--- config.mk ---
export PLATFORM = asap7
export DESIGN_NAME = frame_tx
export DESIGN_NICKNAME = d
export VERILOG_FILES = /design/src/rtl/frame_tx.sv
export SDC_FILE = /design/constraint.sdc
export NUM_CORES = 1
export LEC_CHECK = 0
export BUFFER_PORTS_ARGS = -buffer_cell BUFx2_ASAP7_75t_R
export CORE_UTILIZATION = 50
export CORNER = TC
export DETAILED_ROUTE_END_ITERATION = 8
export GPL_ROUTABILITY_DRIVEN = 0
export PLACE_DENSITY = 0.72
export SLEW_MARGIN = 30
export SYNTH_ARGS = -nofsm -noshare
export SYNTH_HDL_FRONTEND = slang
export SYNTH_SLANG_ARGS = --single-unit
--- constraint.sdc ---
# times in ps, capacitances in fF
create_clock -name clk -period 955 [get_ports clk]
set_input_delay 286.5 -clock clk [delete_from_list [all_inputs] [get_ports clk]]
set_output_delay 286.5 -clock clk [all_outputs]
set_load 2 [all_outputs]
--- src/rtl/frame_tx.sv ---
// Response frame serializer: emits SYNC, cmd, len, payload read from the byte buffer RAM,
// and an 8-bit additive checksum onto a byte-wide valid/ready stream.
module frame_tx #(
    parameter int unsigned NUMBER    = 256,
    parameter logic [7:0]  SYNC_BYTE = 8'hA5,
    localparam int unsigned AW       = $clog2(NUMBER)
) (
    input  logic          clk,
    input  logic          reset,
    input  logic          start_tx,
    input  logic [7:0]    cmd_tx,
    input  logic [7:0]    len_tx,
    output logic          rd_en,
    output logic [AW-1:0] rd_addr,
    input  logic [7:0]    rd_data,
    output logic [7:0]    tx_data,
    output logic          tx_valid,
    input  logic          tx_ready,
    output logic          busy,
    output logic          done
);

    typedef enum logic [3:0] {
        StIdle,
        StSync,
        StCmd,
        StLen,
        StFetch,
        StLatch,
        StPayload,
        StCsum,
        StDone
    } state_t;

    state_t     state;
    logic [7:0] cmd;
    logic [7:0] len;
    logic [7:0] index;
    logic [7:0] csum;
    logic [7:0] pay_byte;
    logic [7:0] index_inc;
    logic       xfer;

    assign index_inc = index + 8'd1;
    assign xfer      = tx_valid & tx_ready;

    always_ff @(posedge clk or posedge reset) begin
        if (reset) begin
            state    <= StIdle;
            cmd      <= 8'h00;
            len      <= 8'h00;
            index    <= 8'h00;
            csum     <= 8'h00;
            pay_byte <= 8'h00;
            rd_en    <= 1'b0;
            rd_addr  <= '0;
            tx_data  <= 8'h00;
            tx_valid <= 1'b0;
            busy     <= 1'b0;
            done     <= 1'b0;
        end else begin
            rd_en <= 1'b0;
            done  <= 1'b0;
            case (state)
                StIdle: begin
                    if (start_tx) begin
                        cmd      <= cmd_tx;
                        len      <= len_tx;
                        index    <= 8'h00;
                        csum     <= 8'h00;
                        tx_data  <= SYNC_BYTE;
                        tx_valid <= 1'b1;
                        busy     <= 1'b1;
                        state    <= StSync;
                    end
                end
                StSync: begin
                    if (xfer) begin
                        tx_data <= cmd;
                        state   <= StCmd;
                    end
                end
                StCmd: begin
                    if (xfer) begin
                        csum    <= csum + cmd;
                        tx_data <= len;
                        state   <= StLen;
                    end
                end
                StLen: begin
                    if (xfer) begin
                        csum <= csum + len;
                        if (len == 8'd0) begin
                            tx_data <= csum + len;
                            state   <= StCsum;
                        end else begin
                            tx_valid <= 1'b0;
                            rd_en    <= 1'b1;
                            rd_addr  <= '0;
                            state    <= StFetch;
                        end
                    end
                end
                // RAM returns data one cycle after the strobe, so LATCH samples it.
                StFetch: begin
                    state <= StLatch;
                end
                StLatch: begin
                    pay_byte <= rd_data;
                    tx_data  <= rd_data;
                    tx_valid <= 1'b1;
                    state    <= StPayload;
                end
                StPayload: begin
                    if (xfer) begin
                        csum  <= csum + pay_byte;
                        index <= index_inc;
                        if (index_inc == len) begin
                            tx_data <= csum + pay_byte;
                            state   <= StCsum;
                        end else begin
                            tx_valid <= 1'b0;
                            rd_en    <= 1'b1;
                            rd_addr  <= AW'(index_inc);
                            state    <= StFetch;
                        end
                    end
                end
                StCsum: begin
                    if (xfer) begin
                        tx_valid <= 1'b0;
                        done     <= 1'b1;
                        state    <= StDone;
                    end
                end
                StDone: begin
                    busy  <= 1'b0;
                    state <= StIdle;
                end
                default: begin
                    tx_valid <= 1'b0;
                    busy     <= 1'b0;
                    state    <= StIdle;
                end
            endcase
        end
    end

endmodule

==> results of run 1 <==
## layer usage
metal / track usage, % / up-vias
M7: 0 / -
M3: 17.9 / 275
M4: 2.41 / 26
M6: 0 / 0
M1: - / 1814
M5: 2.48 / 0
M2: 21.9 / 2724
## sequential cells by signal (all words and copies together) (netlist names)
name      flops
cmd           8
len           8
rd_en         1
tx_valid      1
tx_data       8
done          1
busy          1
pay_byte      8
index         8
csum          8
rd_addr       8
state         4
## logic make-up after synthesis
group / synth area share [%]
other cells: 0.0636
simple gates: 17.4
flops: 35.3
fa+ha+maj: 4.05
buf+inv: 7.61
compound gates: 24.8
xor+xnor: 10.7
## power groups by stage
| stage | logic, mW | clock network, mW | registers (mW) |
|---|---|---|---|
| floorplan | 0.431 | 0 | 0.158 |
| global route | 0.454 | 0.0631 | 0.195 |
| CTS | 0.436 | 0.0603 | 0.191 |
| detailed placement | 0.435 | 0 | 0.193 |
| finish | 0.436 | 0.0596 | 0.192 |
| global placement | 0.427 | 0 | 0.192 |
## path summary, 6_finish.rpt
path                                  from  slack [ps]    endpoint  cells after the start
max in group asynchronous            reset         632      len[5]                      3
worst max-delay path              tx_ready         485  tx_data[2]                      8
min in group asynchronous            reset         276     csum[6]                      3
worst max register to register     csum[0]         538     csum[6]                     12
worst min register to register  rd_addr[5]          56  rd_addr[5]                      1
worst min-delay path            rd_addr[5]          56  rd_addr[5]                      1
## per-stage QoR
stage / worst slack [ps] / area, um^2
6_report: 485 / 76.7
5_1_grt: 480 / 76.7
4_1_cts: 486 / 76.7
3_5_place_dp: 422 / 75.0
3_3_place_gp: 392 / 74.7
2_1_floorplan: 452 / 71.5
## synth_stat cells (6+ instances only)
cell type / instances / area share (%)
AND4x1: 6 / 0.89
NAND2x1: 44 / 5.6
MAJx2: 15 / 2.9
AO22x1: 6 / 1.1
OA211x2: 8 / 1.4
INVx1: 52 / 3.3
OA22x2: 7 / 1.5
XNOR2x2: 24 / 5.6
OR2x2: 11 / 1.4
BUFx2: 32 / 3.4
XOR2x2: 21 / 4.9
OAI21x1: 11 / 1.9
AND2x2: 17 / 2.2
AO21x1: 39 / 5.0
DFFASRHQNx1: 64 / 35
AND3x1: 15 / 1.9
OR3x1: 16 / 2.0
OA21x2: 49 / 7.3
NOR2x1: 8 / 1.0
## area by class of cell
cell class                 count  area [um^2]
clock buffer                  12         1.47
clock inverter                 4        0.306
fill                         748         58.7
inverter                      53         2.36
multi-input combinational    345         39.2
sequential                    64         24.3
tap                           86         2.51
tie                           64         2.80
timing repair buffer          50         3.81
## worst max-delay path, stage by stage
cell	delay, ps
BUFx2	18
INVx1	9
OA211x2	32
AO222x2	52
OR3x1	39
OA21x2	34
OR3x1	35
OA21x2	19
==> summary.md, run 1 <==
| Metric | Value |
|---|---|
| Status | `complete, no violations` |
| Antenna Violating Nets Remaining | `0` |
| Die ar. | `188 um^2` |
| RSZ-0062 raised after global routing | `false` |
| Syn-to-layout area delta | `11.6%` |
| LEAKAGE | `52.0 nW` |
| Max FO, Critical Path | `8` |
| Primary FF master, synth | `DFFASRHQNx1` |
| Final net count | `619` |
| #FFs+latches synth | `64` |
| CTS tree | `built` |
| Comb power frac | `63.4%` |
| WHS | `55.8 ps` |
| Port bufs | `47` |
| Clock latency on the worst-skew pair | `63 ps` |
| Drt via density | `7.14` |
| CP endpoint kind | `register` |
| CP Class | `input port to register` |
| Initial core utilization | `50.8%` |
| Final Hold Vio Count | `0` |
| Clock skew | `4.03 ps` |
| Wire length on M4 | `135 um` |
| Largest net degree at the start of global routing | `65` |
| IO Pins | `48` |
| Cell count after synthesis | `500` |
| Global-route wire length before repair | `2220 um` |
| DRC violations left | `0` |
| Arr. time, crit path | `526 ps` |
| # diodes | `0` |
| Switching power | `283 uW` |
| Ys async rst share | `100%` |
| Count of cell types in the netlist | `41` |
| Layout Utilization | `56.7%` |
| Total Routed Length | `1400 um` |
| Clk buf depth | `2` |
| Slew Viols, Final | `0` |
| Part of the power in registers | `27.9%` |
| Vias in the first global route | `4449` |
| Switch share | `41.1%` |
| Synthesized area per cell | `0.138 um^2` |
| Post-CTS Setup Inserts | `0` |
| Core area | `135 um^2` |
| Grt ovf | `0` |
| Tot Pwr | `687 uW` |
| H-Tree Level Count | `3` |
| CTS Sinks | `64` |
| Total GRT Usage | `9.13%` |
| Fraction of layout cells with a size suffix above 1 | `38.5%` |
| Ys Warns | `1` |
| VDD IR-drop max | `2460 uV` |
| DP HPWL | `1050 um` |
| Max-slew headroom | `38.8%` |
| Wl on M2 | `557 um` |
| Power Dens Cells | `8950 nW/um^2` |
| Vias | `4839` |
| MaxCap Viol Count | `0` |
| Row cnt | `43` |
| DR top layer | `M5` |
| DR iter-0 viols | `189` |
| Die Ht | `13.7 um` |
| TritonRoute pass-1 iters | `3` |
| Placed cells | `662` |
| Min cycle time layout | `470 ps` |
| M3 Wirelength | `678 um` |
| Wirelength per Cell | `2.06 um` |
| Clock-pin slew on the worst setup and hold paths | `23 ps` |
| Critical Path RT | `1011 ps` |
| CTS Hold Bufs | `0` |
| Sequential fraction of the synthesis area | `35.3%` |
| Sum of negative setup slack | `0 ps` |
| Fin crit share | `49.3%` |
| Fin cells | `678` |
| Setup Viol. Count Final | `0` |
| CTS resizes | `0` |
| Post-Syn Area | `68.8 um^2` |
| Total CTS buffers | `9` |
| Clk pwr share | `8.7%` |
| Worst Tran Pin Value | `196 ps` |
| Startpoint types | `input port` |
| Internal power | `405 uW` |
| CTS Root Cell | `BUFx4` |
| Worst hold path type | `register to register` |
| Die Wd | `13.7 um` |
| Fmax | `2.13 GHz` |
| Most frequent cells in the layout | `64 x DFFASRHQNx1, 64 x TIEHIx1, 51 x INVx1` |
Power figures use the tool's default switching activity.
==> inputs of run 2 (changes only) <==
--- a/config.mk
+++ b/config.mk
@@ -5,12 +5,13 @@
 export SDC_FILE = /design/constraint.sdc
 export NUM_CORES = 1
 export LEC_CHECK = 0
+export ABC_AREA = 1
 export BUFFER_PORTS_ARGS = -buffer_cell BUFx2_ASAP7_75t_R
 export CORE_UTILIZATION = 50
 export CORNER = TC
 export DETAILED_ROUTE_END_ITERATION = 8
 export GPL_ROUTABILITY_DRIVEN = 0
-export PLACE_DENSITY = 0.72
+export PLACE_DENSITY = 0.74
 export SLEW_MARGIN = 30
 export SYNTH_ARGS = -nofsm -noshare
 export SYNTH_HDL_FRONTEND = slang
==> constraint.sdc (replaced) <==
# times in ps, capacitances in fF
create_clock -name clk -period 420 [get_ports clk]
set_input_delay 126 -clock clk [delete_from_list [all_inputs] [get_ports clk]]
set_output_delay 126 -clock clk [all_outputs]
set_load 2 [all_outputs]
==> run 2 against run 1 <==
Synthesized cell count up 20%. Design area up 12%. Die area is 10% higher. Clock skew rose by 0.24 ps. Routed wire length up 7.6%. Sequential power increased by 100%. Final cell count is 18% higher. Clock power rose by 120%. Critical path type is now register to register. Critical endpoint is now csum[5]. Largest cell class unchanged. Highest routed layer unchanged.
==> summary.md, run 2 <==
| Metric | Value |
|---|---|
| Status | `complete, no violations` |
| Max-slew headroom | `63.7% (+25 points)` |
| RSZ-0062 raised after global routing | `false` |
| Core area | `150 um^2 (+11%)` |
| Commonest non-fill, non-tap cell in the layout | `INVx1` |
| Ys async rst share | `100% (unchanged)` |
| Final net count | `736 (+19%)` |
| Grt ovf | `0 (unchanged)` |
| Startpoint types | `register` |
| Largest net degree at the start of global routing | `40 (-38%)` |
| Row cnt | `45 (+4.7%)` |
| Sequential fraction of the synthesis area | `31.5% (-3.7 points)` |
| Die ar. | `208 um^2 (+10%)` |
| R2R depth | `8 (-4)` |
| DP HPWL | `1230 um (+17%)` |
| Setup Viol. Count Final | `0 (unchanged)` |
| LEAKAGE | `58.3 nW (+12%)` |
| Drt via density | `6.57 (-8.0%)` |
| Post-Syn Area | `77.0 um^2 (+12%)` |
| Worst Tran Pin Value | `116 ps (-79.7 ps)` |
| H-Tree Level Count | `3 (unchanged)` |
| CTS Root Cell | `BUFx4` |
| RR Endpoint | `csum[5]` |
| Max FO, Critical Path | `10 (+2)` |
| #FFs+latches synth | `64 (unchanged)` |
| Most frequent cells in the layout | `83 x INVx1, 65 x NOR2x1, 64 x DFFASRHQNx1, 64 x TIEHIx1, 60 x NAND2x1` |
| Clock skew | `4.27 ps (+0.242 ps)` |
| Post-synth top area share | `31.5% (-3.7 points)` |
| DR iter-0 viols | `70 (-63%)` |
| # diodes | `0 (unchanged)` |
| CTS Sinks | `64 (unchanged)` |
| R2R Path Start | `state[3]` |
| Fin crit share | `93.3%` |
| Hold Startpoint | `pay_byte[7]` |
| Ys Warns | `1 (unchanged)` |
| Dpl cell area | `84.3 um^2 (+12%)` |
| Worst hold path type | `register to register` |
| Total Routed Length | `1500 um (+7.6%)` |
| Post-CTS Setup Inserts | `0 (unchanged)` |
| Critical Path RT | `462 ps (-549 ps)` |
| Primary FF master, synth | `DFFASRHQNx1` |
| Min cycle time layout | `392 ps` |
| Most numerous cell in the Yosys netlist | `INVx1` |
| Arr. time, crit path | `434 ps (-92 ps)` |
| Fin area | `86.0 um^2 (+12%)` |
| Clock-pin slew on the worst setup and hold paths | `23 ps (about the same)` |
| TritonRoute pass-1 iters | `3 (unchanged)` |
| CTS resizes | `0 (unchanged)` |
| CTS tree | `built` |
| Sum of negative setup slack | `0 ps (unchanged)` |
| Port bufs | `47 (unchanged)` |
| Synthesized area per cell | `0.128 um^2 (-6.8%)` |
| Antenna Violating Nets Remaining | `0 (unchanged)` |
| Flop-to-flop setup slack | `28 ps (-510 ps)` |
| CTS Hold Bufs | `0 (unchanged)` |
| Final Hold Vio Count | `0 (unchanged)` |
| Post-synth top area cell | `DFFASRHQNx1` |
| MaxCap Viol Count | `0 (unchanged)` |
| Fmax | `2.55 GHz` |
| Slew Viols, Final | `0 (unchanged)` |
| Fraction of layout cells with a size suffix above 1 | `25.5% (-13 points)` |
| IO Pins | `48 (unchanged)` |
| Clk buf depth | `2 (unchanged)` |
| Worst hold endpoint | `pay_byte[7]` |
| Wirelength per Cell | `1.88 um (-8.7%)` |
| Hold Crit Depth | `1 (unchanged)` |
| Cell count after synthesis | `600 (+20%)` |
| Clock latency on the worst-skew pair | `63 ps (about the same)` |
| Post-synth top cells | `84 x INVx1, 65 x NOR2x1, 64 x DFFASRHQNx1` |
| Syn-to-layout area delta | `11.8%` |
| Die Ht | `14.4 um (+4.9%)` |
| Total GRT Usage | `9.20% (+0.070 points)` |
| Vias in the first global route | `5026 (+13%)` |
| # fillers | `825 (+10%)` |
| Total CTS buffers | `9 (unchanged)` |
| Global-route wire length before repair | `2420 um (+9.2%)` |
| VDD IR-drop max | `4190 uV (+70%)` |
| Vias | `5247 (+8.4%)` |
| Count of cell types in the netlist | `40 (-2.4%)` |
| Die Wd | `14.4 um (+4.9%)` |
| Initial core utilization | `51.2% (+0.43 points)` |
| DRC violations left | `0 (unchanged)` |
| CP Class | `register to register` |
| Synth top area cells | `DFFASRHQNx1 32%, OAI21x1 7.9%, NOR2x1 7.4%` |
| Power Dens Cells | `18800 nW/um^2 (+110%)` |
| CP endpoint kind | `register` |
## run 2: cell types whose count changed in the layout (fill, tap and decap cells not counted), sizes merged, moves of 19 or more
cell / delta
NAND2: +36
OAI21: +41
OA21: -34
NOR2: +62
XNOR2: -19
AOI21: +30
INV: +36
## run 2: stage by stage
stage	cells	hold WS (ps)	setup WS [ps]	utilization, %	power (mW)
detailed placement	783	59.5	37.4	56.1	1.49
floorplan	663	56.9	74.9	-	1.38
CTS	799	58.9	34.1	57.2	1.62
global route	799	60.5	20.6	57.2	1.68
finish	799	59.1	28.0	57.2	1.62
global placement	783	58.9	45.1	56.1	1.47
## run 2: cell type report
class / instances / area, um^2 / area share (%)
repair buffers: 58 / 4.45 / 5.17
flip-flops and latches: 64 / 24.3 / 28.2
multi-input cells: 418 / 46.2 / 53.7
clock buffers: 12 / 1.37 / 1.59
tie cells: 64 / 2.80 / 3.25
clock inverters: 4 / 0.321 / 0.373
well taps: 90 / 2.62 / 3.05
inverters: 89 / 4.01 / 4.66
## run 2: cells by family after synthesis
logic type      share of synthesized area, %
compound gates                          23.0
xor+xnor                                5.23
fa+ha+maj                               1.23
buf+inv                                 8.41
flops                                   31.5
other cells                           0.0568
simple gates                            30.6
## run 2: worst max-delay path by stage
stage          cells after the start    endpoint  slack [ps]  startpoint
2_1_floorplan                     11     csum[3]          75    state[3]
3_5_place_dp                       8     csum[5]          37    state[3]
6_report                           8     csum[5]          28    state[3]
5_1_grt                           11  rd_addr[7]          21    index[1]
4_1_cts                            8     csum[5]          34    state[3]
3_3_place_gp                       8     csum[5]          45    state[3]
## run 2: power breakdown
part	total, mW	internal (mW)	switching, mW
Sequential	0.384	0.266	0.118
Clock	0.132	0.0627	0.0698
Combinational	1.10	0.464	0.637
Total	1.62	0.793	0.825
## run 2: worst max-delay path: stages (launching register included)
cell	delay, ps
DFFASRHQNx1	79
INVx1	30
NOR2x1	25
AND3x1	50
INVx1	46
AO21x1	42
AND3x1	47
OA21x2	34
AOI22x1	14
## run 2: layer usage
metal  track usage [%]  wire length (um)
M7                   0                 0
M6                   0                 0
M5                3.00                45
M4                1.95               117
M3                19.2               776
M2                20.5               562
==> inputs of run 3 (changes only) <==
--- a/config.mk
+++ b/config.mk
@@ -11,7 +11,7 @@
 export CORNER = TC
 export DETAILED_ROUTE_END_ITERATION = 8
 export GPL_ROUTABILITY_DRIVEN = 0
-export PLACE_DENSITY = 0.74
+export PLACE_DENSITY = 0.71
 export SLEW_MARGIN = 30
 export SYNTH_ARGS = -nofsm -noshare
 export SYNTH_HDL_FRONTEND = slang
==> constraint.sdc (replaced) <==
# times in ps, capacitances in fF
create_clock -name clk -period 495 [get_ports clk]
set_input_delay 148.5 -clock clk [delete_from_list [all_inputs] [get_ports clk]]
set_output_delay 148.5 -clock clk [all_outputs]
set_load 2 [all_outputs]
==> run 3 against run 2 <==
Utilization decreased by 0.078 points. Maximum frequency down 2.4%. Non-clock buffer count down 3. Routed wire length is 2.3% lower. Clock-buffer cell count increased by 2. Clock power fell by 9%. First-iteration DRC count is 5.7% higher. Sequential power is 14% lower. Via count is 1.7% lower. Die area unchanged. Worst setup slack gained 65 ps. Combinational power down 17%. Highest routed layer is now M6.
==> summary.md, run 3 (synthesis gave the netlist of run 2 again) <==
| Metric | Value |
|---|---|
| Status | `complete, no violations` |
| Fmax | `2.49 GHz (-2.4%)` |
| Wirelength per Cell | `1.85 um (-1.8%)` |
| M3 Track Usage GR | `18.4% (-0.89 points)` |
| Fin crit share | `81.1% (-12 points)` |
| CP delay by family, top | `simple AND/OR/NAND/NOR gates` |
| Row cnt | `45 (unchanged)` |
| DR iter-0 viols | `74 (+5.7%)` |
| CTS tree | `built` |
| MaxCap Viol Count | `0 (unchanged)` |
| Total GRT Usage | `8.99% (-0.21 points)` |
| Initial core utilization | `51.2% (unchanged)` |
| Commonest non-fill, non-tap cell in the layout | `INVx1` |
| Max-slew headroom | `55.7% (-8.0 points)` |
| # diodes | `0 (unchanged)` |
| Hold Crit Depth | `1 (unchanged)` |
| TritonRoute pass-1 iters | `4 (+1)` |
| Syn-to-layout area delta | `11.6%` |
| Startpoint types | `register` |
| Max FO, Critical Path | `9 (-1)` |
| M2 usage | `20.7% (+0.25 points)` |
| LEAKAGE | `58.2 nW (-0.21%)` |
| Clock-pin slew on the worst setup and hold paths | `21 ps (-2 ps)` |
| CP Cell Sequence | `NOR2x2, NAND2x2, OAI21x1, NAND2x1, NOR2x1, OAI21x1, NOR3x2, AOI21x1, BUFx3, NAND2x2, NAND2x2` |
| CTS resizes | `0 (unchanged)` |
| Power Dens Cells | `15900 nW/um^2 (-15%)` |
| Clock latency on the worst-skew pair | `62 ps (about the same)` |
| CP endpoint kind | `register` |
| CTS Hold Bufs | `0 (unchanged)` |
| VDD IR-drop max | `3830 uV (-8.7%)` |
| Fin cells | `795 (-0.50%)` |
| Slowest CP cell | `DFFASRHQNx1` |
| H-Tree Level Count | `3 (unchanged)` |
| Total Routed Length | `1470 um (-2.3%)` |
| Largest stage delay, worst path | `91 ps (+12 ps)` |
| DRC violations left | `0 (unchanged)` |
| Die Ht | `14.4 um (unchanged)` |
| Core area | `150 um^2 (unchanged)` |
| Vias | `5157 (-1.7%)` |
| Largest net degree at the start of global routing | `65 (+63%)` |
| # fillers | `840 (+1.8%)` |
| Post-CTS Setup Inserts | `0 (unchanged)` |
| Dpl ws | `94.3 ps (+56.9 ps)` |
| Setup Viol. Count Final | `0 (unchanged)` |
| Most frequent cells in the layout | `83 x INVx1, 65 x NOR2x1, 64 x DFFASRHQNx1, 64 x TIEHIx1, 60 x NAND2x1` |
| Critical Path RT | `540 ps (+78 ps)` |
| Sum of negative setup slack | `0 ps (unchanged)` |
| Worst hold path type | `register to register` |
| Crit path depth | `11 (+3)` |
| CTS Sinks | `64 (unchanged)` |
| Wire length on M4 | `136 um (+16%)` |
| CP Buf/Inv Count | `1 (-1)` |
| Port bufs | `47 (unchanged)` |
| M3 Wirelength | `735 um (-5.3%)` |
| Wl on M2 | `560 um (-0.36%)` |
| Global-route wire length before repair | `2390 um (-1.1%)` |
| Die Wd | `14.4 um (unchanged)` |
| Slew Viols, Final | `0 (unchanged)` |
| Drt via density | `6.49 (-1.2%)` |
| Most frequent CP cell | `NAND2x2` |
| DP HPWL | `1180 um (-4.5%)` |
| Antenna Violating Nets Remaining | `0 (unchanged)` |
| Grt ovf | `0 (unchanged)` |
| Arr. time, crit path | `447 ps (+12 ps)` |
| Die ar. | `208 um^2 (unchanged)` |
| RSZ-0062 raised after global routing | `false` |
| Min cycle time layout | `402 ps (+9.55 ps)` |
| GRT busiest layer | `M2` |
| Final net count | `733 (-0.41%)` |
| Clock skew | `3.74 ps (-0.531 ps)` |
| Clk buf depth | `2 (unchanged)` |
| Setup slack after layout | `93.4 ps (+65.4 ps)` |
| CP Class | `register to register` |
| Final Hold Vio Count | `0 (unchanged)` |
| CTS Root Cell | `BUFx4` |
| Placed cells | `780 (-0.38%)` |
| Vias in the first global route | `4939 (-1.7%)` |
| Total CTS buffers | `9 (unchanged)` |
| IO Pins | `48 (unchanged)` |
| R2R depth | `11 (+3)` |
| GR Util M4 | `2.08% (+0.13 points)` |
| Worst Tran Pin Value | `142 ps (+25.6 ps)` |
| Fraction of layout cells with a size suffix above 1 | `25.1% (-0.42 points)` |
run 3: cell count changes in the layout (fill, tap and decap cells not counted):
| cell | change |
|---|---|
| BUFx10 | +1 |
| BUFx3 | -3 |
| BUFx8 | +1 |
| INVx3 | -2 |
| INVx4 | -1 |
run 3: worst paths after layout:
kind / from / endpoint / slack [ps]
worst max-delay path: index[0] / rd_addr[1] / 93
min in group asynchronous: reset / pay_byte[5] / 114
max in group asynchronous: reset / csum[2] / 338
worst max register to register: index[0] / rd_addr[1] / 93
worst min-delay path: pay_byte[7] / pay_byte[7] / 60
worst min register to register: pay_byte[7] / pay_byte[7] / 60
run 3: metal layers:
metal | share of wire (%) | vias up
M1 | - | 2040
M2 | 38 | 2831
M5 | 2.2 | 2
M7 | 0 | -
M3 | 50 | 254
M4 | 9.3 | 30
M6 | 0.14 | 0
run 3: layout make-up:
type	count	area (um^2)	share of cell area, %
tie cells	64	2.80	3.26
multi-input cells	418	46.2	53.8
repair buffers	55	4.18	4.87
well taps	90	2.62	3.06
clock buffers	14	1.75	2.04
inverters	89	4.01	4.67
clock inverters	1	0.0875	0.102
flip-flops and latches	64	24.3	28.2
run 3: where the power goes:
group          total (mW)  internal, mW  switching (mW)  leakage (nW)
combinational       0.915         0.391           0.524          45.3
sequential          0.332         0.226           0.106          10.5
clock               0.120        0.0657          0.0540          2.34
run 3: stage by stage:
| step | total power [mW] | utilization (%) | area [um^2] | hold slack, ps |
|---|---|---|---|---|
| floorplan | 1.17 | - | 79.7 | 56.9 |
| global placement | 1.24 | 55.9 | 84.1 | 59.3 |
| detailed placement | 1.25 | 55.9 | 84.1 | 59.3 |
| CTS | 1.37 | 57.2 | 85.9 | 59.6 |
| global route | 1.43 | 57.2 | 85.9 | 61.9 |
| finish | 1.37 | 57.2 | 85.9 | 60.4 |
